`config.mk`:
```
export PLATFORM = asap7
export DESIGN_NAME = cdb_arbiter
export DESIGN_NICKNAME = d
export VERILOG_FILES = /design/src/rtl/cdb_arbiter.sv
export SDC_FILE = /design/constraint.sdc
export NUM_CORES = 1
export LEC_CHECK = 0
export BUFFER_PORTS_ARGS = -buffer_cell BUFx4_ASAP7_75t_R
export CAP_MARGIN = 20
export CORE_ASPECT_RATIO = 0.8
export CORE_MARGIN = 2
export CORE_UTILIZATION = 30
export CORNER = BC
export DETAILED_ROUTE_END_ITERATION = 10
export PLACE_DENSITY_LB_ADDON = 0.1
export SYNTH_ARGS = -nofsm -noshare
export SYNTH_HDL_FRONTEND = slang
export SYNTH_SLANG_ARGS = --single-unit
export TNS_END_PERCENT = 5
```
`constraint.sdc`:
```
# times in ps, capacitances in fF
create_clock -name clk -period 212 [get_ports clk]
set_input_delay 63.6 -clock clk [delete_from_list [all_inputs] [get_ports clk]]
set_output_delay 63.6 -clock clk [all_outputs]
set_load 1 [all_outputs]
```
`src/rtl/cdb_arbiter.sv`:
```
// Common data bus arbiter: picks one execution-unit result per cycle into a single broadcast register.
// Define CDB_ROUND_ROBIN_EN for round-robin arbitration; otherwise the lowest index wins.

package cdb_arbiter_pkg;
    typedef struct packed {
        logic [3:0] cr0;
        logic       xer_so;
        logic       xer_ov;
        logic       xer_ca;
    } cond_exception_t;
endpackage

module cdb_arbiter
    import cdb_arbiter_pkg::*;
#(
    parameter int unsigned UNITS       = 4,
    parameter int unsigned RS_ID_WIDTH = 5
) (
    input  logic                                 clk,
    input  logic                                 rst,
    input  logic [UNITS-1:0]                     unit_valid,
    output logic [UNITS-1:0]                     unit_ready,
    input  logic [UNITS*RS_ID_WIDTH-1:0]         unit_rs_id,
    input  logic [UNITS*5-1:0]                   unit_result_reg_addr,
    input  logic [UNITS*32-1:0]                  unit_result,
    input  logic [UNITS*$bits(cond_exception_t)-1:0] unit_cr0_xer,
    output logic                                 cdb_valid,
    input  logic                                 cdb_ready,
    output logic [RS_ID_WIDTH-1:0]               cdb_rs_id,
    output logic [4:0]                           cdb_result_reg_addr,
    output logic [31:0]                          cdb_result,
    output cond_exception_t                      cdb_cr0_xer
);

    localparam int unsigned CxW = $bits(cond_exception_t);

    logic                   cdb_valid_q;
    logic [RS_ID_WIDTH-1:0] rs_id_q;
    logic [4:0]             reg_addr_q;
    logic [31:0]            result_q;
    cond_exception_t        cr0_xer_q;

    logic [UNITS-1:0]       gnt;
    logic                   reg_free;
    logic                   handshake;

    logic [RS_ID_WIDTH-1:0] sel_rs_id;
    logic [4:0]             sel_reg_addr;
    logic [31:0]            sel_result;
    cond_exception_t        sel_cr0_xer;

`ifdef CDB_ROUND_ROBIN_EN
    localparam int unsigned PtrW = (UNITS > 1) ? $clog2(UNITS) : 1;

    logic [PtrW-1:0] ptr_q;
    logic [PtrW-1:0] gnt_idx;
    logic            found;
    int unsigned     idx;

    // Search starts one past the last granted unit so every requester is reached in turn.
    always_comb begin
        gnt     = '0;
        gnt_idx = ptr_q;
        found   = 1'b0;
        idx     = 0;
        for (int unsigned k = 1; k <= UNITS; k++) begin
            idx = (32'(ptr_q) + k) % UNITS;
            if (!found && unit_valid[PtrW'(idx)]) begin
                found   = 1'b1;
                gnt_idx = PtrW'(idx);
            end
        end
        if (found) begin
            gnt[gnt_idx] = 1'b1;
        end
    end

    always_ff @(posedge clk or negedge rst) begin
        if (!rst) begin
            ptr_q <= PtrW'(UNITS - 1);
        end else if (handshake) begin
            ptr_q <= gnt_idx;
        end
    end
`else
    logic found;

    always_comb begin
        gnt   = '0;
        found = 1'b0;
        for (int i = 0; i < UNITS; i++) begin
            if (!found && unit_valid[i]) begin
                gnt[i] = 1'b1;
                found  = 1'b1;
            end
        end
    end
`endif

    assign reg_free   = !cdb_valid_q || cdb_ready;
    // Gating with rst keeps the ready path quiet for the whole reset window.
    assign unit_ready = gnt & {UNITS{reg_free & rst}};
    assign handshake  = |(unit_ready & unit_valid);

    always_comb begin
        sel_rs_id    = '0;
        sel_reg_addr = '0;
        sel_result   = '0;
        sel_cr0_xer  = '0;
        for (int i = 0; i < UNITS; i++) begin
            if (unit_ready[i]) begin
                sel_rs_id    = unit_rs_id[i*RS_ID_WIDTH +: RS_ID_WIDTH];
                sel_reg_addr = unit_result_reg_addr[i*5 +: 5];
                sel_result   = unit_result[i*32 +: 32];
                sel_cr0_xer  = unit_cr0_xer[i*CxW +: CxW];
            end
        end
    end

    always_ff @(posedge clk or negedge rst) begin
        if (!rst) begin
            cdb_valid_q <= 1'b0;
            rs_id_q     <= '0;
            reg_addr_q  <= '0;
            result_q    <= '0;
            cr0_xer_q   <= '0;
        end else if (handshake) begin
            cdb_valid_q <= 1'b1;
            rs_id_q     <= sel_rs_id;
            reg_addr_q  <= sel_reg_addr;
            result_q    <= sel_result;
            cr0_xer_q   <= sel_cr0_xer;
        end else if (cdb_ready) begin
            cdb_valid_q <= 1'b0;
        end
    end

    assign cdb_valid           = cdb_valid_q;
    assign cdb_rs_id           = rs_id_q;
    assign cdb_result_reg_addr = reg_addr_q;
    assign cdb_result          = result_q;
    assign cdb_cr0_xer         = cr0_xer_q;

endmodule

```
==> results.txt, run 1 <==
The sequential cells in the finished layout cover a total of 18.95 um2. Cell accounting for the most synthesized area: DFFASRHQNx1_ASAP7_75t_R. The run finished, with violations left. The logs give 2 for the number of levels in the clock H-tree and 0 for the final antenna-violating net count. Setup repair after global routing could not meet its margin everywhere. For this design the top-level I/O count stands at 257. For this run, design rule violations remaining after detail routing come to 0.

Largest net degree at the start of global routing: 51. The tools report the aggregate global-route resource usage as 0.08098. Buffer type at the clock tree root: BUFx4_ASAP7_75t_R. The remaining global-route overflow was 0. The synthesized design contains 50 register bits. The tools report the fmax as 4336 MHz. In the post-synthesis netlist, the biggest area contributors are DFFASRHQNx1_ASAP7_75t_R (40%), AO222x2_ASAP7_75t_R (18%), OA21x2_ASAP7_75t_R (11%). The tools report the final design utilization as 0.5281. The insertion delay of the later-clocked pin in the worst-skew pair is 43 ps. After detailed routing, the average wire length per cell comes to 2.594 um. After synthesis, the most frequently instantiated cells are INVx1_ASAP7_75t_R (52), DFFASRHQNx1_ASAP7_75t_R (50), OA21x2_ASAP7_75t_R (50).

The via count of the first global-routing pass is 4845, and the clock period minus worst slack is 230.6 ps. Synthesis produced a netlist whose cell count is 343. Number of placed instances with taps included: 733.

The via count was 5018; the peak fanout along the critical path was 5. The tools report the tightest slew margin relative to the limit as 0.6445. Between clock sinks in the finished design, the worst skew comes to 1.596 ps. The run gives -18.63 ps as the final critical-path setup slack. For the number of nets in the finished design, the log shows 866.

The critical path goes through OA21x2 -> BUFx6f -> AND4x2 -> BUFx6f. The checks that failed: negative setup slack. The clock drives 50 sinks.

The design draws 1.234 mW. The clock transition at the registers of the reported paths came out at 19 ps. For the detailed placer's ending HPWL, the log shows 1614 um. The number of synthesis warnings is 1. The max-slew violation total from the final report is 0, and the async set-or-reset flop fraction in the synthesized netlist is 1.000. In this run, distinct cell masters in the synthesized netlist total 16.

The number of hold-repair buffers added at the cts stage is 0. The tools report the sequential fraction of the synthesis area as 0.3969. The type of destination of the critical path was an output pin. In this run the tool buffered the top-level ports with 256 buffer cells.

For the maximum ir drop on the vdd rail, the log shows 0.005044 V. Setup violations remaining at the end of the flow were counted as 4. The multi-input combinational cells in the finished layout cover a total of 24.06 um2.

The most frequently used flop master after synthesis is DFFASRHQNx1_ASAP7_75t_R. The first global-routing pass estimated 2791 um of wire. The share of final-layout standard cells stronger than drive strength 1 is 0.6205, and the power density of the placed cells is 15030 nW/um2. The routability-driven placement congestion ratio is 0.5643. The area fraction of the dominant cell type after synthesis was 0.3969; the stage delay of the slowest cell on the critical path was 46 ps. The die width came out at 18.11 um.

After detailed placement, the total cell area comes to 79.91 um2. For the minimum setup slack among reg-to-reg paths, the log shows 4 ps. The floorplan core area came out at 155.4 um2. The run gives 41 as the count of standard-cell rows. TritonCTS buffer count: 5.

The hold violation count in the final report was 0. Origin of the critical flop-to-flop path: cdb_valid. Timing analysis after detailed placement gives a worst setup slack of -16.30 ps.

The via-per-instance ratio is 6.727. TritonCTS built the clock tree. The cell area that synthesis handed to floorplanning was 47.75 um2.

The kind of launch point of the worst setup path was a register. The startpoint of the most critical setup path is cdb_valid. The highest-delay cell along the critical path was DFFASRHQNx1_ASAP7_75t_R. In this run the most critical hold path is launched from cdb_ready. The library cell with the highest instance count after synthesis was INVx1_ASAP7_75t_R.

Each instance of the synthesized netlist takes up on average 0.1392 um2. Initial core utilization: 0.3072. The run gives 167 ps as the arrival time at the worst endpoint. For this run, the detailed router's first-pass iteration total came to 4. In this run the deepest clock path goes through 2 buffers. For the sum of routed wire length over all layers, the log shows 1935 um. The repair_antennas step left the layout with diodes totalling 0.

The overall die area is 276.7 um2, and the final cycle utilization of the critical path is 1.088. The worst hold path belongs to the class input pin to register. At the worst endpoint, the required time is 148 ps.

The setup path with the least slack is of type register to output pin. The measured slew at the worst slew-check pin is 113.7 ps. The die is 15.28 um tall. For the count of maximum capacitance violations, the log shows 0. Summed over all cells, the static leakage comes to 47.43 nW.

The library cell appearing most often on the critical path is BUFx6f_ASAP7_75t_R. The logs give 91 for the violation count after the first detailed-routing iteration and 855 for the layout filler cell count. After routing the design area is 82.09 um2. From synthesis to final layout, the design area changed by 71.91%. Excluding fillers, the count of instances in the completed layout stands at 746.
-- power by group --
group	switching, mW	internal [mW]	leakage (nW)	total [mW]
clock	0.114	0.116	0.805	0.230
combinational	0.193	0.380	40.7	0.574
sequential	0.0471	0.383	5.90	0.430
total	0.355	0.879	47.4	1.23
-- stage by stage --
stage          setup TNS (ps)  hold slack [ps]
2_1_floorplan               0            39.09
3_3_place_gp           -441.7            47.82
3_5_place_dp           -506.7            47.81
4_1_cts                -68.72            26.97
5_1_grt                -97.95            26.16
6_report               -62.29            28.44
-- registers in the layout, summed over array words and instances (netlist names) --
register,count
cdb_result_reg_addr,5
cdb_valid,1
cdb_rs_id,5
cdb_result,32
cdb_cr0_xer,7
-- worst max-delay path: cells and delay by family, from the launching register on --
| family | cells | cell delay, ps |
|---|---|---|
| compound gates | 1 | 22 |
| buf+inv | 2 | 27 |
| flops | 1 | 46 |
| simple gates | 1 | 27 |
-- repair_timing --
item | CTS | global route
setup buffers | 3 | 2
pin swaps | 4 | 5
resized for setup | 9 | 8
setup endpoints to repair | 4 | 5
-- layout by cell type, fill, tap and decap left out --
| master | synthesis | final |
|---|---|---|
| INVx2_ASAP7_75t_R | 0 | 1 |
| AND2x2_ASAP7_75t_R | 2 | 2 |
| AND3x4_ASAP7_75t_R | 0 | 1 |
| BUFx12_ASAP7_75t_R | 0 | 1 |
| DFFASRHQNx1_ASAP7_75t_R | 50 | 50 |
| NOR2x2_ASAP7_75t_R | 1 | 1 |
| BUFx12f_ASAP7_75t_R | 0 | 2 |
| BUFx4_ASAP7_75t_R | 0 | 258 |
| AO21x1_ASAP7_75t_R | 24 | 24 |
| BUFx8_ASAP7_75t_R | 0 | 1 |
| BUFx3_ASAP7_75t_R | 6 | 24 |
| OR3x1_ASAP7_75t_R | 1 | 1 |
| NAND2x1_ASAP7_75t_R | 49 | 49 |
| AO222x2_ASAP7_75t_R | 49 | 49 |
| AND4x2_ASAP7_75t_R | 0 | 2 |
| INVx1_ASAP7_75t_R | 52 | 51 |
| AO32x1_ASAP7_75t_R | 25 | 25 |
| OA21x2_ASAP7_75t_R | 50 | 50 |
| OAI21x1_ASAP7_75t_R | 2 | 2 |
| TIEHIx1_ASAP7_75t_R | 1 | 50 |
| BUFx2_ASAP7_75t_R | 28 | 1 |
| BUFx6f_ASAP7_75t_R | 0 | 19 |
-- final timing paths --
path / to / cells after the start
worst max-delay path: unit_ready[3] / 4
worst max register to register: cdb_rs_id[2] / 9
min in group asynchronous: cdb_result[5] / 2
max in group asynchronous: cdb_result[6] / 2
worst min register to register: cdb_cr0_xer[5] / 2
worst min-delay path: cdb_valid / 2
-- cells by family (layout without fill, tap and decap cells) --
logic type,Yosys count,count (layout),share of synthesized area
compound gates,150,150,0.3963
buf+inv,86,358,0.1014
flops,50,50,0.3969
other cells,1,50,0.0009160
simple gates,56,56,0.1044
-- layout make-up --
class,count,area share
clock buffers,8,0.01208
flip-flops and latches,50,0.2309
well taps,82,0.02913
repair buffers,298,0.3803
inverters,52,0.02789
tie cells,50,0.02664
multi-input cells,206,0.2931
-- metal layers --
layer	track usage	vias up	wire length (um)
M3	0.1452	455	799
M5	0.05548	0	235
M6	0	0	0
M2	0.1503	2526	617
M7	0	-	0
M4	0.05313	153	283
M1	-	1884	-
No activity file was read; power rests on OpenSTA's default activity.
==> run 2, diff against run 1 <==
--- a/config.mk
+++ b/config.mk
@@ -11,7 +11,9 @@
 export CORE_MARGIN = 2
 export CORE_UTILIZATION = 30
 export CORNER = BC
+export CTS_CLUSTER_SIZE = 24
 export DETAILED_ROUTE_END_ITERATION = 10
+export MAX_ROUTING_LAYER = M5
 export PLACE_DENSITY_LB_ADDON = 0.1
 export SYNTH_ARGS = -nofsm -noshare
 export SYNTH_HDL_FRONTEND = slang
==> results.txt, run 2 (synthesized netlist as in run 1, its figures left out) <==
The run finished, with violations left. The checks that failed: negative setup slack. The via count is 5109 (+1.8%). The measured slew at the worst slew-check pin is 163.5 ps (+49.73 ps), and the count of standard-cell rows is 41 (unchanged). The peak fanout along the critical path is 4 (-1). The number of buffers added on ports is 256 (unchanged). The share of final-layout standard cells stronger than drive strength 1 is 0.6193 (-0.001147), and the floorplan core area is 155.4 um2 (unchanged). The path with the worst hold slack has its endpoint at cdb_valid. The tools report the buffer type at the clock tree root as BUFx4_ASAP7_75t_R.

The logs give 6 ps (+2 ps) for the minimum setup slack among reg-to-reg paths and 0.5215 (-0.006661) for the final design utilization. The die height came out at 15.28 um (unchanged). Compared with the post-synthesis result, the final layout area differs by 69.74%.

Origin of the critical flop-to-flop path: cdb_valid. The count of maximum capacitance violations is 0 (unchanged), and the largest net degree at the start of global routing is 51 (unchanged). The number of I/O pins came out at 257 (unchanged).

The worst setup path is launched from a register. The logs give 885 (+3.5%) for the layout filler cell count and 5 (unchanged) for the TritonCTS buffer count. The tools report the violation count after the first detailed-routing iteration as 87 (-4.4%). The clock period minus worst slack is 229.9 ps (-0.7704 ps). The tightest min-delay check is of the input pin to register type.

The tools report the number of levels in the clock H-tree as 2 (unchanged). The capture instance of the worst register-to-register path is cdb_result[16]. The worst setup path is captured at an output pin. Worst slack at placement: -16.44 ps (-0.1440 ps). The tools report the final count of negative-setup-slack endpoints as 4 (unchanged). The category of the most critical setup path was register to output pin.

The count of cells along the worst hold path was 2 (unchanged); the insertion delay of the later-clocked pin in the worst-skew pair was 43 ps (about the same). The final critical-path setup slack was -17.85 ps (+0.7704 ps). The run gives 1.443 ps (-0.1529 ps) as the worst clock skew. The die width works out to 18.11 um (unchanged). The aggregate global-route resource usage is 0.1071 (+0.02609). The tools report the startpoint of the most critical hold path as cdb_ready. The clock transition at the registers of the reported paths was 19 ps (about the same); the number of nets in the finished design was 865 (-0.12%).

The first-pass detailed-route iteration total is 4 (unchanged), and the flip-flop count of the largest register, all copies and words added is 32 (unchanged). The run gives 4351 MHz (+0.34%) as the fmax. The power density of the placed cells came out at 14560 nW/um2 (-3.2%).

The tools report the detailed placer's ending HPWL as 1609 um (-0.27%). The logs give 166 ps (about the same) for the arrival time at the worst endpoint and 1.180 mW (-4.4%) for the total power consumption of the routed design. The via-per-instance ratio is 6.867 (+2.1%), and the residual DRC count is 0 (unchanged). Sum of routed wire length over all layers: 1938 um (+0.16%). The final antenna-violating net count was 0 (unchanged). The top cell types in the final layout, fill and taps aside, are BUFx4_ASAP7_75t_R (258), INVx1_ASAP7_75t_R (51), OA21x2_ASAP7_75t_R (50), DFFASRHQNx1_ASAP7_75t_R (50), TIEHIx1_ASAP7_75t_R (50).

The depth of the most critical reg-to-reg path was 8 (-1); the max-slew violation total from the final report was 0 (unchanged). The run gives 2813 um (+0.79%) as the first-pass GRT wire length. TritonCTS built the clock tree.

The most common cell after layout, fill and taps aside was BUFx4_ASAP7_75t_R. The via count of the first global-routing pass is 4974 (+2.7%), and the hold violation count in the final report is 0 (unchanged). The leakage power is 46.03 nW (-2.9%), and the overall die area is 276.7 um2 (unchanged).

For the maximum ir drop on the vdd rail, the log shows 0.004206 V (-17%). The logs give 50 (unchanged) for the clock net sink count and 0.4891 (-0.1554) for the tightest slew margin relative to the limit. The data required time of the critical path came out at 148 ps (about the same). Setup repair after global routing could not meet its margin everywhere. The routability-driven placement congestion ratio is 0.6064 (+7.5%). The final cycle utilization of the critical path is 1.084 (-0.003634), and the initial core utilization is 0.3072 (unchanged). Count of inserted antenna diode cells: 0 (unchanged). The run gives 0 (unchanged) as the remaining global-route overflow.

The buffer levels on the longest clock path is 2 (unchanged). The wire length per cell after detailed routing came out at 2.605 um (+0.42%).
[run 2: cell types whose count changed in the layout (fill, tap and decap cells not counted), sizes merged]
cell,previous run,this run
BUF,306,304
[run 2: stage by stage]
| step | std cells | setup TNS [ps] | hold WS, ps | cell area (um2) |
|---|---|---|---|---|
| final | 744 | -47.31 | 30.04 | 81.05 |
| after detailed placement | 734 | -561.5 | 47.60 | 79.77 |
| after global routing | 744 | -77.11 | 27.72 | 81.05 |
| after CTS | 744 | -68.64 | 27.52 | 80.96 |
| after floorplan | 392 | 0 | 39.09 | 49.91 |
| after global placement | 734 | -513.5 | 47.54 | 79.77 |
[run 2: critical path, cell delays in order, from the launching register on]
cell and delay (ps):
DFFASRHQNx1_ASAP7_75t_R 46, OA21x2_ASAP7_75t_R 21, BUFx6f_ASAP7_75t_R 13, AND4x2_ASAP7_75t_R 28, BUFx6f_ASAP7_75t_R 14
[run 2: how the worst max path moves through the flow]
stage	start	endpoint	slack, ps
floorplan	unit_valid[1]	unit_ready[3]	0.5
global placement	cdb_ready	unit_ready[2]	-16
detailed placement	cdb_ready	unit_ready[2]	-16
CTS	cdb_valid	unit_ready[3]	-21
global route	cdb_valid	unit_ready[3]	-26
finish	cdb_valid	unit_ready[3]	-18
[run 2: routing by layer]
metal	track usage	share of wire	up-vias	wire, um
M1	-	-	1881	-
M2	0.1563	0.32	2646	626
M3	0.1412	0.40	416	778
M4	0.05142	0.14	166	277
M5	0.06186	0.13	0	255
M6	-	0	0	0
M7	-	0	-	0
[run 2: report_power, final]
part | leakage, nW | switching (mW) | internal [mW]
Combinational | 39.7 | 0.192 | 0.377
Sequential | 5.90 | 0.0471 | 0.384
Clock | 0.468 | 0.110 | 0.0691
[run 2: layout make-up]
class | count | area, um2 | share of cell area
Clock buffer | 7 | 0.6561 | 0.008095
Inverter | 52 | 2.289 | 0.02824
Multi-Input combinational cell | 206 | 24.06 | 0.2968
Sequential cell | 50 | 18.95 | 0.2339
Tap cell | 82 | 2.391 | 0.02950
Tie cell | 50 | 2.187 | 0.02698
Timing Repair Buffer | 297 | 30.52 | 0.3765
[run 2: timing repair]
| item | CTS | global route |
|---|---|---|
| gates cloned | 0 | 0 |
| endpoints found under the setup margin | 4 | 5 |
| endpoints found under the hold margin | 0 | 0 |
| pin swaps | 3 | 1 |
| hold buffers | 0 | 0 |
| setup buffers | 3 | 0 |
| gates resized for setup | 7 | 4 |
==> run 3, diff against run 2 <==
--- a/config.mk
+++ b/config.mk
@@ -8,13 +8,13 @@
 export BUFFER_PORTS_ARGS = -buffer_cell BUFx4_ASAP7_75t_R
 export CAP_MARGIN = 20
 export CORE_ASPECT_RATIO = 0.8
-export CORE_MARGIN = 2
 export CORE_UTILIZATION = 30
 export CORNER = BC
 export CTS_CLUSTER_SIZE = 24
 export DETAILED_ROUTE_END_ITERATION = 10
 export MAX_ROUTING_LAYER = M5
 export PLACE_DENSITY_LB_ADDON = 0.1
+export SKIP_LAST_GASP = 1
 export SYNTH_ARGS = -nofsm -noshare
 export SYNTH_HDL_FRONTEND = slang
 export SYNTH_SLANG_ARGS = --single-unit
==> results.txt, run 3 (synthesized netlist as in run 1, its figures left out) <==
Die width: 16.11 um (-11%). The path with the worst hold slack has its endpoint at cdb_valid. The count of inserted antenna diode cells was 0 (unchanged); the insertion delay of the later-clocked pin in the worst-skew pair was 43 ps (about the same). The initial core utilization came out at 0.3072 (unchanged). Sum of routed wire length over all layers: 1657 um (-14%). The measured slew at the worst slew-check pin came out at 142.0 ps (-21.47 ps). The count of maximum capacitance violations is 0 (unchanged).

For the hold violation count in the final report, the log shows 0 (unchanged). The startpoint identified for the worst hold timing path is cdb_ready. The final antenna-violating net count was 0 (unchanged); the largest net degree at the start of global routing was 51 (unchanged). The violation count after the first detailed-routing iteration is 115 (+32%), and the clock network power share is 0.190 (+0.038). The area growth from synthesis to layout is 68.15%. The count of standard-cell rows is 41 (unchanged), and the number of levels in the clock H-tree is 2 (unchanged).

The wire length per cell after detailed routing came out at 2.257 um (-13%). The run gives 168 ps (+2 ps) as the arrival time at the worst endpoint. The switching portion of total power was 0.2879 (-0.008717); the first-pass detailed-route iteration total was 4 (unchanged).

The buffer type at the clock tree root was BUFx4_ASAP7_75t_R. The clock period minus worst slack is 231.9 ps (+2.046 ps), and the total power consumption of the routed design is 1.220 mW (+3.4%). Capture instance of the worst register-to-register path: cdb_result[17]. The run finished, with violations left. The tools report the final design area excluding fillers as 80.29 um2 (-0.94%). The worst clock skew was 1.411 ps (-0.03200 ps); the floorplan core area was 155.4 um2 (unchanged). The flip-flop and latch area came out at 18.95 um2 (unchanged). In the layout the commonest cells are BUFx4_ASAP7_75t_R (260), INVx1_ASAP7_75t_R (52), OA21x2_ASAP7_75t_R (50), DFFASRHQNx1_ASAP7_75t_R (50), TIEHIx1_ASAP7_75t_R (50). The run gives 0.457 (-0.026) as the portion of total power attributed to combinational logic.

The origin of the critical flop-to-flop path is cdb_valid. For the area of placed instances, the log shows 79.07 um2 (-0.88%). The type of the tightest min-delay check was input pin to register.

The final reports fail on negative setup slack. The share of final-layout standard cells stronger than drive strength 1 was 0.6104 (-0.008906). The die height works out to 13.28 um (-13%).

For the aggregate global-route resource usage, the log shows 0.1215 (+0.01448). The critical path is of the register to output pin type. The depth of the most critical reg-to-reg path was 6 (-2); the final count of negative-setup-slack endpoints was 4 (unchanged). Routability-driven placement congestion ratio: 0.5988 (-1.3%). Buffer levels on the longest clock path: 2 (unchanged). The final critical-path setup slack is -19.90 ps (-2.046 ps). The logs give 4312 MHz (-0.88%) for the fmax and 0.8686 mW (+4.7%) for the internal cell power. The via-per-instance ratio works out to 6.764 (-1.5%). The net switching power of the design is 0.3512 mW (+0.36%). The run gives 213.9 um2 (-23%) as the overall die area. The run gives 257 (unchanged) as the number of I/O pins. The final cycle utilization of the critical path came out at 1.094 (+0.009653). The flip-flop count of the largest register, all copies and words added was 32 (unchanged); the power density of the placed cells was 15190 nW/um2 (+4.4%).

The portion of total power attributed to sequential cells came out at 0.352 (-0.013). The worst slack at placement is -25.05 ps (-8.614 ps). First-pass GRT wire length: 2579 um (-8.3%). The via count of the first global-routing pass was 4973 (-0.020%).

The tightest slew margin relative to the limit is 0.5562 (+0.06710). The max-slew violation total from the final report was 0 (unchanged). The TritonCTS buffer count is 5 (unchanged). The clock transition at the registers of the reported paths came out at 20 ps (about the same). Setup repair after global routing could not meet its margin everywhere. The residual DRC count is 0 (unchanged), and the layout filler cell count is 853 (-3.6%). TritonCTS built the clock tree. The detailed placer's ending HPWL is 1302 um (-19%), and the clock net sink count is 50 (unchanged). The number of nets in the finished design was 854 (-1.3%); the number of placed instances with taps included was 724 (-1.4%). Count of cells along the worst hold path: 2 (unchanged). The minimum setup slack among reg-to-reg paths is 6 ps (about the same), and the area occupied by multi-input gates is 23.94 um2 (-0.48%). The tools report the data required time of the critical path as 148 ps (about the same). Number of cells in the finished layout apart from fillers: 734 (-1.3%).

Number of buffers added on ports: 256 (unchanged). The library cell used most frequently in the layout, excluding fill and tap cells, is BUFx4_ASAP7_75t_R. The total negative slack for setup checks is -66.98 ps (-19.66 ps). The peak fanout along the critical path was 4 (unchanged); the via count was 4965 (-2.8%).

The leakage power is 45.32 nW (-1.5%), and the remaining global-route overflow is 0 (unchanged). Kind of launch point of the worst setup path: a register. The type of destination of the critical path was an output pin. The tools report the minimum hold slack as 28.33 ps (-1.710 ps). The run gives 0.5166 (-0.004878) as the final design utilization. Maximum ir drop on the vdd rail: 0.004524 V (+7.6%).
## run 3: repair_timing
item | 4_1_cts | 5_1_grt
setup endpoints to repair | 4 | 4
cloned | 0 | 0
setup buffers | 2 | 0
hold buffers | 0 | 0
resized for setup | 3 | 0
pin swaps | 3 | 0
## run 3: layout make-up
cell class / instances / share of cell area
repair buffers: 286 / 0.3681
multi-input cells: 206 / 0.2982
flip-flops and latches: 50 / 0.2361
well taps: 82 / 0.02978
inverters: 52 / 0.02833
tie cells: 50 / 0.02724
clock buffers: 8 / 0.01235
## run 3: power groups by stage
stage / Sequential (mW) / Clock, mW / Combinational [mW]
6_report: 0.430 / 0.232 / 0.558
5_1_grt: 0.434 / 0.248 / 0.584
4_1_cts: 0.430 / 0.238 / 0.563
3_5_place_dp: 0.439 / 0 / 0.560
3_3_place_gp: 0.439 / 0 / 0.559
2_1_floorplan: 0.434 / 0 / 0.266
## run 3: worst max path at each step
stage                          end     startpoint
global route         unit_ready[3]      cdb_valid
global placement     cdb_result[9]            rst
finish               unit_ready[3]      cdb_valid
floorplan            unit_ready[3]  unit_valid[1]
CTS                  unit_ready[3]      cdb_valid
detailed placement  cdb_result[17]            rst
## run 3: routing by layer
metal	wire [um]	up-vias	GRT usage
M2	595	2564	0.2016
M7	0	-	-
M6	0	0	-
M1	-	1860	-
M3	714	373	0.1704
M5	169	0	0.05210
M4	177	168	0.03819
## run 3: worst max-delay path, cell delays in order (launching register included)
cell                     delay (ps)
DFFASRHQNx1_ASAP7_75t_R          45
OA21x2_ASAP7_75t_R               22
BUFx3_ASAP7_75t_R                15
AND4x2_ASAP7_75t_R               28
BUFx6f_ASAP7_75t_R               14
